File: config.mk
export PLATFORM = asap7
export DESIGN_NAME = seg7x8_scan_decoder
export DESIGN_NICKNAME = d
export VERILOG_FILES = /design/src/rtl/seg7x8_scan_decoder.sv
export SDC_FILE = /design/constraint.sdc
export NUM_CORES = 1
export LEC_CHECK = 0
export ABC_AREA = 1
export BUFFER_PORTS_ARGS = -buffer_cell BUFx4_ASAP7_75t_R
export CAP_MARGIN = 25
export CORE_MARGIN = 1
export CORE_UTILIZATION = 50
export CORNER = BC
export CTS_CLUSTER_SIZE = 28
export DETAILED_ROUTE_END_ITERATION = 16
export GPL_TIMING_DRIVEN = 0
export MAX_ROUTING_LAYER = M5
export PLACE_DENSITY = 0.66
export SLEW_MARGIN = 25
export SYNTH_ARGS = -nofsm -noshare
export SYNTH_HDL_FRONTEND = slang
export SYNTH_SLANG_ARGS = --single-unit
File: constraint.sdc
# times in ps, capacitances in fF
create_clock -name CLK -period 710 [get_ports CLK]
set_clock_uncertainty 5 [all_clocks]
set_input_delay 142 -clock CLK [delete_from_list [all_inputs] [get_ports CLK]]
set_output_delay 142 -clock CLK [all_outputs]
set_load 2 [all_outputs]
File: src/rtl/seg7x8_scan_decoder.sv
// Passive decoder for an 8-digit multiplexed 7-segment scan bus (AN/CAT).
// Optional scan timeout and STALL flag: define SEG7_SCAN_TIMEOUT_EN.
module seg7x8_scan_decoder #(
   parameter int unsigned SETTLE  = 2,
   parameter int unsigned TIMEOUT = 4096
) (
   input  logic        CLK,
   input  logic        RST,
   input  logic        CE,
   input  logic [7:0]  AN,
   input  logic [7:0]  CAT,
   output logic [31:0] HEX_OUT,
   output logic [7:0]  DP_OUT,
   output logic [7:0]  BLANK_OUT,
   output logic [7:0]  SEG_ERR,
   output logic        FRAME_DONE,
   output logic        AN_ERR,
   output logic        STALL
);

   typedef enum logic [1:0] {
      SYNC,
      COLLECT,
      PUBLISH
   } state_t;

   localparam logic [3:0] SETTLE_C = 4'(SETTLE);

   if (SETTLE < 1 || SETTLE > 15 || TIMEOUT < 1) begin : g_bad_param
      $error("seg7x8_scan_decoder: SETTLE or TIMEOUT out of range");
   end

   state_t      state_q, state_d;
   logic [15:0] sample_q;
   logic [3:0]  cnt_q, cnt_d;
   logic        an_err_q;
   logic [7:0]  seen_q, seen_d;
   logic [31:0] hsh_q, hsh_d;
   logic [7:0]  dsh_q, dsh_d;
   logic [7:0]  bsh_q, bsh_d;
   logic [7:0]  esh_q, esh_d;
   logic [31:0] hex_q, hex_d;
   logic [7:0]  dp_q, dp_d;
   logic [7:0]  blank_q, blank_d;
   logic [7:0]  err_q, err_d;
   logic        done_q, done_d;

   logic [7:0]  an_sel;
   logic        an_none;
   logic        an_multi;
   logic [2:0]  idx;
   logic        same;
   logic        accept;
   logic        wr;

   // Acceptance fires on the tick the run length first equals SETTLE.
   always_comb begin
      an_sel   = ~AN;
      an_none  = (an_sel == 8'h00);
      an_multi = ((an_sel & (an_sel - 8'd1)) != 8'h00);
      idx      = 3'd0;
      for (int i = 0; i < 8; i++) begin
         if (an_sel[i]) idx = 3'(i);
      end
      same   = ({AN, CAT} == sample_q);
      cnt_d  = 4'd1;
      if (same) cnt_d = (cnt_q == 4'd15) ? cnt_q : cnt_q + 4'd1;
      accept = CE && !an_none && !an_multi && (cnt_d == SETTLE_C) &&
               !(same && cnt_q == SETTLE_C);
   end

   logic [6:0] seg_s;
   logic [3:0] nib;
   logic       blank;
   logic       serr;
   logic       dp;

   always_comb begin
      seg_s = ~CAT[6:0];
      dp    = ~CAT[7];
      nib   = 4'h0;
      blank = 1'b0;
      serr  = 1'b0;
      case (seg_s)
         7'h3F: nib = 4'h0;
         7'h06: nib = 4'h1;
         7'h5B: nib = 4'h2;
         7'h4F: nib = 4'h3;
         7'h66: nib = 4'h4;
         7'h6D: nib = 4'h5;
         7'h7D: nib = 4'h6;
         7'h07: nib = 4'h7;
         7'h7F: nib = 4'h8;
         7'h6F: nib = 4'h9;
         7'h77: nib = 4'hA;
         7'h7C: nib = 4'hB;
         7'h39: nib = 4'hC;
         7'h5E: nib = 4'hD;
         7'h79: nib = 4'hE;
         7'h71: nib = 4'hF;
         7'h00: blank = 1'b1;
         default: serr = 1'b1;
      endcase
   end

`ifdef SEG7_SCAN_TIMEOUT_EN
   localparam int TW = $clog2(TIMEOUT + 1);
   localparam logic [TW-1:0] TO_C = TW'(TIMEOUT);
   logic [TW-1:0] to_q, to_d;
   logic          stall_q, stall_d;
   logic          to_hit;
`endif

   always_comb begin
      state_d = state_q;
      seen_d  = seen_q;
      hsh_d   = hsh_q;
      dsh_d   = dsh_q;
      bsh_d   = bsh_q;
      esh_d   = esh_q;
      hex_d   = hex_q;
      dp_d    = dp_q;
      blank_d = blank_q;
      err_d   = err_q;
      done_d  = 1'b0;
      wr      = 1'b0;
      unique case (state_q)
         SYNC: begin
            if (accept && idx == 3'd0) begin
               wr      = 1'b1;
               seen_d  = 8'h01;
               state_d = COLLECT;
            end
         end
         COLLECT: begin
            if (accept) begin
               wr     = 1'b1;
               seen_d = seen_q | (8'h01 << idx);
               if (seen_d == 8'hFF) state_d = PUBLISH;
            end
         end
         PUBLISH: begin
            hex_d   = hsh_q;
            dp_d    = dsh_q;
            blank_d = bsh_q;
            err_d   = esh_q;
            done_d  = 1'b1;
            seen_d  = 8'h00;
            state_d = COLLECT;
            if (accept) begin
               wr     = 1'b1;
               seen_d = 8'h01 << idx;
            end
         end
         default: state_d = SYNC;
      endcase
      if (wr) begin
         hsh_d[{idx, 2'b00} +: 4] = nib;
         dsh_d[idx] = dp;
         bsh_d[idx] = blank;
         esh_d[idx] = serr;
      end
`ifdef SEG7_SCAN_TIMEOUT_EN
      to_d    = to_q;
      stall_d = stall_q;
      to_hit  = 1'b0;
      if (accept) begin
         to_d    = '0;
         stall_d = 1'b0;
      end else if (CE && to_q != TO_C) begin
         to_d = to_q + 1'b1;
         if (to_d == TO_C) to_hit = 1'b1;
      end
      if (to_hit) begin
         stall_d = 1'b1;
         state_d = SYNC;
         seen_d  = 8'h00;
      end
`endif
   end

   always_ff @(posedge CLK or posedge RST) begin
      if (RST) begin
         state_q  <= SYNC;
         sample_q <= '0;
         cnt_q    <= '0;
         an_err_q <= 1'b0;
         seen_q   <= '0;
         hsh_q    <= '0;
         dsh_q    <= '0;
         bsh_q    <= '0;
         esh_q    <= '0;
         hex_q    <= '0;
         dp_q     <= '0;
         blank_q  <= 8'hFF;
         err_q    <= '0;
         done_q   <= 1'b0;
      end else begin
         if (CE) begin
            sample_q <= {AN, CAT};
            cnt_q    <= cnt_d;
            if (an_multi) an_err_q <= 1'b1;
         end
         state_q <= state_d;
         seen_q  <= seen_d;
         hsh_q   <= hsh_d;
         dsh_q   <= dsh_d;
         bsh_q   <= bsh_d;
         esh_q   <= esh_d;
         hex_q   <= hex_d;
         dp_q    <= dp_d;
         blank_q <= blank_d;
         err_q   <= err_d;
         done_q  <= done_d;
      end
   end

`ifdef SEG7_SCAN_TIMEOUT_EN
   always_ff @(posedge CLK or posedge RST) begin
      if (RST) begin
         to_q    <= '0;
         stall_q <= 1'b0;
      end else begin
         to_q    <= to_d;
         stall_q <= stall_d;
      end
   end

   assign STALL = stall_q;
`else
   assign STALL = 1'b0;
`endif

   assign HEX_OUT    = hex_q;
   assign DP_OUT     = dp_q;
   assign BLANK_OUT  = blank_q;
   assign SEG_ERR    = err_q;
   assign FRAME_DONE = done_q;
   assign AN_ERR     = an_err_q;

endmodule

---- Word level (Yosys, flattened, before mapping) ----
Index checks and enable logic that the tools add are counted.
operators by class
  bitwise gates (word level) .............. 5
  add/sub/neg operators ................... 3
  shift operators ......................... 3
  $lt $le $gt $ge ......................... 2
  reductions and logical operators ........ 21
  equality and inequality tests ........... 26
  multiplexer cells ....................... 30
operators with widths
  kind                                                                     number
  7-bit equality test (second input constant)                              12
  4-bit case mux with 15 select lines                                      1
  32-bit bitwise mux                                                       1
  4-bit by 7-bit variable shift with 32-bit output (first input constant)  1
  4-bit by 7-bit indexed part select with 32-bit output                    1
  8-bit bitwise mux                                                        3
  8-bit 2-to-1 mux                                                         3
  8-bit case mux with 3 select lines                                       1
  3-bit 2-to-1 mux                                                         6
  17-bit OR reduction                                                      1
  16-bit equality test                                                     1
  7-bit by 3-bit equality test with 1-bit output (second input constant)   2
  7-bit by 6-bit equality test with 1-bit output (second input constant)   2
  8-bit bitwise AND                                                        1
  4-bit by 2-bit equality test with 1-bit output (second input constant)   2
  8-bit equality test (second input constant)                              1
  8-bit zero test                                                          1
  4-bit 2-to-1 mux                                                         2
  8-bit inverter                                                           1
  8-bit bitwise OR                                                         1
  8-bit nonzero test                                                       1
  1-bit by 3-bit << shifter with 8-bit output (first input constant)       1
  8-bit by 1-bit subtractor with 8-bit output (second input constant)      1
  1-bit logical AND                                                        7
  other kinds (23)                                                         36
storage, ports and cells
  input bits .............................. 19
  word-level logic and storage cells ...... 104
  flip-flop bits (word level) ............. 144

---- Depth between registers and ports, before layout ----
  depth in word-level cells ............... 14
  mapped depth ............................ 14

---- Least setup slack after synthesis ----
OpenSTA, ideal clock, no wires.
  kind .................................... input port to flip-flop
  start point ............................. in CAT[4]
  end point ............................... reg bsh_q[6]
  cell stages on the path ................. 14
  arrival time ............................ 355.1 ps
  slack ................................... 334.2 ps
  path through ............................ BUFx4f > XOR2x2 > NAND2x1 > INVx2 > NAND2x2 > NOR2x2 > NAND3x2 > NAND3x2 > NOR2x2 > BUFx12f > NAND2x2 > BUFx12f > NAND2x2 > OAI21x1
on the way
  longest elaborated chain between the ends .. 8
  elaborated cells on any way between the ends .. 15
  classes of those cells .................. eq/ne: 2; mux: 6; bitwise: 1; reduce/logical: 6
RTL lines
  what                                            RTL line  RTL
  start: declaration                              11        input logic [7:0] CAT,
  16-bit equality test                            65        same = ({AN, CAT} == sample_q);
  4-bit 2-to-1 mux                                67        if (same) cnt_d = (cnt_q == 4'd15) ? cnt_q : cnt_q + 4'd1;
  4-bit by 2-bit equality test with 1-bit output  68        accept = CE && !an_none && !an_multi && (cnt_d == SETTLE_C) &&
  1-bit logical AND (2 in a row)                  68
  1-bit logical AND                               129       if (accept && idx == 3'd0) begin
  1-bit 2-to-1 mux                                129
  1-bit case mux with 2 select lines              127       unique case (state_q)
  end signal: assignment                          208       bsh_q <= bsh_d;
  end: declaration                                40        logic [7:0] bsh_q, bsh_d;
Several ways; a longest one is shown, not always the timed one.
A chain may end at the register's enable or synchronous reset.

---- Final worst setup path ----
  start point ............................. in CAT[2]
  end point ............................... reg bsh_q[6]
Same word-level chain as after synthesis.

==> metrics <==
Clock transition at path regs=14 ps; Worst EP required=749 ps; Flop pwr share=34.9%; Primary FF master, synth=DFFASRHQNx1; TritonCTS clock tree=built; DRT M2 WL=880 µm; crit path from=CAT[2]; die width=17.6 µm; synthesis-to-layout area growth=19.7%; antenna diode count=0; critical-path cell list=BUFx4 -> XOR2x2 -> AND2x2 -> NAND2x1 -> NOR2x2 -> NAND3x2 -> NAND3x2 -> NOR2x2 -> BUFx12f -> NAND2x2 -> BUFx12f -> NAND2x2 -> OAI21x1; run status=complete, no violations; Congestion Overflow GR=0; RSZ-0062 raised after global routing=no; CTS Hold Bufs=0; minimum clock period=348 ps; routed wl M4=139 µm; PostCTS Resize Cnt=0; vias in the first global route=7,021; number of nets with antenna violations after routing=0; critical path endpoint=bsh_q[6]$_DFFE_PP0P_; vias per inst=6.16; # nets final=1,097; DR pass1 iterations=3; period utilisation layout=49.0%; worst skew pair latency=64 ps; slowest cell on the critical path=NAND3x2; worst relative slew slack=67.1%; setup violators final=0; share of cells above drive strength 1=20.3%; worst-case clock buffer depth=2; DR vias=7,418; Cell Area, Synth=121 µm²; FF-to-FF End=bsh_q[6]$_DFFE_PP0P_; Pleak=0.0805 µW; Final Util=60.8%; clock sink total=144; H-tree Lvls=4; full die area=309 µm²; nature of the critical path endpoint=flip-flop; Initial Util=50.8%; commonest non-fill, non-tap cells in the layout=DFFASRHQNx1 (144), TIEHIx1 (144), INVx1 (124); Post CTS Setup Buffer Count=0; min-delay worst type=reg2reg; Mapped Cells=850; Slew Viols, Final=0; total CTS buffers=17; largest net degree at the start of global routing=46; power per cell area=4070 mW/mm²; Hold Violations, Final=0; reg2reg start=cnt_q[1]$_DFFE_PP0P_; drc violations=0; post-DP HPWL=1670 µm; clock network power share=52.9%; Port Buffers=63; DR WL/cell=1.80 µm; FP Rows=57; # IOs=78; CP max stage delay=29 ps; Die Y=17.6 µm; final WL=2170 µm; Worst Reg-to-Reg Cells=13; MaxCap Viol Count=0; CP startpoint kind=primary input; global-route wire length before repair=3550 µm; critical path class=in2reg; sw power=200 µW; Peak VDD IR=1690 µV; Sw Ratio=33.9%; Comb pwr share=12.2%; Synth Area per Inst=0.143 µm²; Reg2Reg Setup Slack=401 ps; total core area=239 µm²; M3 WL=1100 µm; Worst Path Max Fanout=10; Total GRT Usage=11.7%; internal power=390 µW; Yosys warning count=1; Final TNS setup=0 ps; actual slew at the worst max-slew pin=105 ps; number of DRC markers in iteration 0=144; flops & latches, synth=144; Synth async-reset ratio=100%; Worst EP arrival=386 ps; Max Clk Rate=2880 MHz; sequential fraction of the synthesis area=45.0%; GPL Wtd Cong=0.589; root buffer cell=BUFx4; Synth cell types=39
## critical path, delay by kind of cell
kind,cells,cell delay [ps]
and+or+nand+nor,8,134
buffers and inverters,3,65
xor gates and xnor gates,1,29
AOI/OAI and AO/OA,1,5
## state kept, by name, indices dropped and copies added, names as in the netlist
signal      flops
HEX_OUT        32
hsh_q          32
sample_q       16
BLANK_OUT       8
DP_OUT          8
SEG_ERR         8
bsh_q           8
dsh_q           8
esh_q           8
seen_q          8
cnt_q           4
state_q         2
AN_ERR          1
FRAME_DONE      1
## metal layers
metal / vias to the layer above / GRT usage (%) / part of all wire (%)
M7: - / - / 0
M6: 0 / - / 0
M5: 0 / 1.83 / 2.0
M4: 49 / 2.39 / 6.4
M3: 261 / 18.5 / 51
M2: 4156 / 21.4 / 41
M1: 2952 / - / -
## cells by family (layout without fill, tap and decap cells)
family	Yosys count	after routing	share of synthesized area (%)
flops	144	144	45.0
simple gates	329	329	27.7
other cells	2	145	0.0722
buf+inv	175	273	8.82
xor+xnor	27	27	3.60
compound gates	173	173	14.7
## worst min-delay path by stage
stage	cells after the start	slack, ps	endpoint	start
finish	1	34	seen_q[1]$_DFFE_PP0P_	seen_q[1]$_DFFE_PP0P_
global route	1	35	hsh_q[4]$_DFFE_PP0P_	hsh_q[4]$_DFFE_PP0P_
CTS	1	34	seen_q[1]$_DFFE_PP0P_	seen_q[1]$_DFFE_PP0P_
detailed placement	1	34	seen_q[1]$_DFFE_PP0P_	seen_q[1]$_DFFE_PP0P_
global placement	1	33	seen_q[1]$_DFFE_PP0P_	seen_q[1]$_DFFE_PP0P_
floorplan	1	32	seen_q[1]$_DFFE_PP0P_	seen_q[1]$_DFFE_PP0P_
## cell usage after synthesis (7+ instances only)
cell | n | area [µm²]
DFFASRHQNx1 | 144 | 54.6
INVx1 | 125 | 5.47
NAND2x1 | 116 | 10.1
NOR2x1 | 110 | 9.62
AO21x1 | 89 | 7.79
OAI21x1 | 65 | 7.58
NAND3x1 | 31 | 4.97
BUFx2 | 22 | 1.60
NAND2x2 | 18 | 2.62
AND2x2 | 15 | 1.31
XOR2x2 | 14 | 2.25
XNOR2x2 | 11 | 1.76
AOI21x1 | 10 | 1.17
AND3x1 | 8 | 0.700
AND4x1 | 8 | 0.816
NOR2x2 | 7 | 1.02
## power by group through the flow
stage	registers [µW]	logic, µW	clock network [µW]
finish	206	72.0	312
global route	206	75.7	325
CTS	206	72.0	315
detailed placement	211	71.9	0
global placement	213	69.3	0
floorplan	212	62.3	0
## stage by stage
step	power (µW)	instance area, µm²	setup WS [ps]	cells	hold slack, ps
after floorplan	275	127	181	993	31.9
after global placement	283	137	66.7	1170	33.2
after detailed placement	283	138	300	1173	33.7
after CTS	593	145	361	1205	33.8
after global routing	607	145	354	1205	35.3
final	590	145	362	1205	33.7
## layout make-up
type,instances,area [µm²]
repair buffers,66,7.39
tie cells,145,6.34
plain buffers,39,4.43
well taps,114,3.32
fillers,1337,93.5
multi-input cells,529,55.8
flip-flops and latches,144,54.6
clock buffers,18,3.60
clock inverters,14,3.27
inverters,136,6.28
Power figures use the tool's default switching activity.
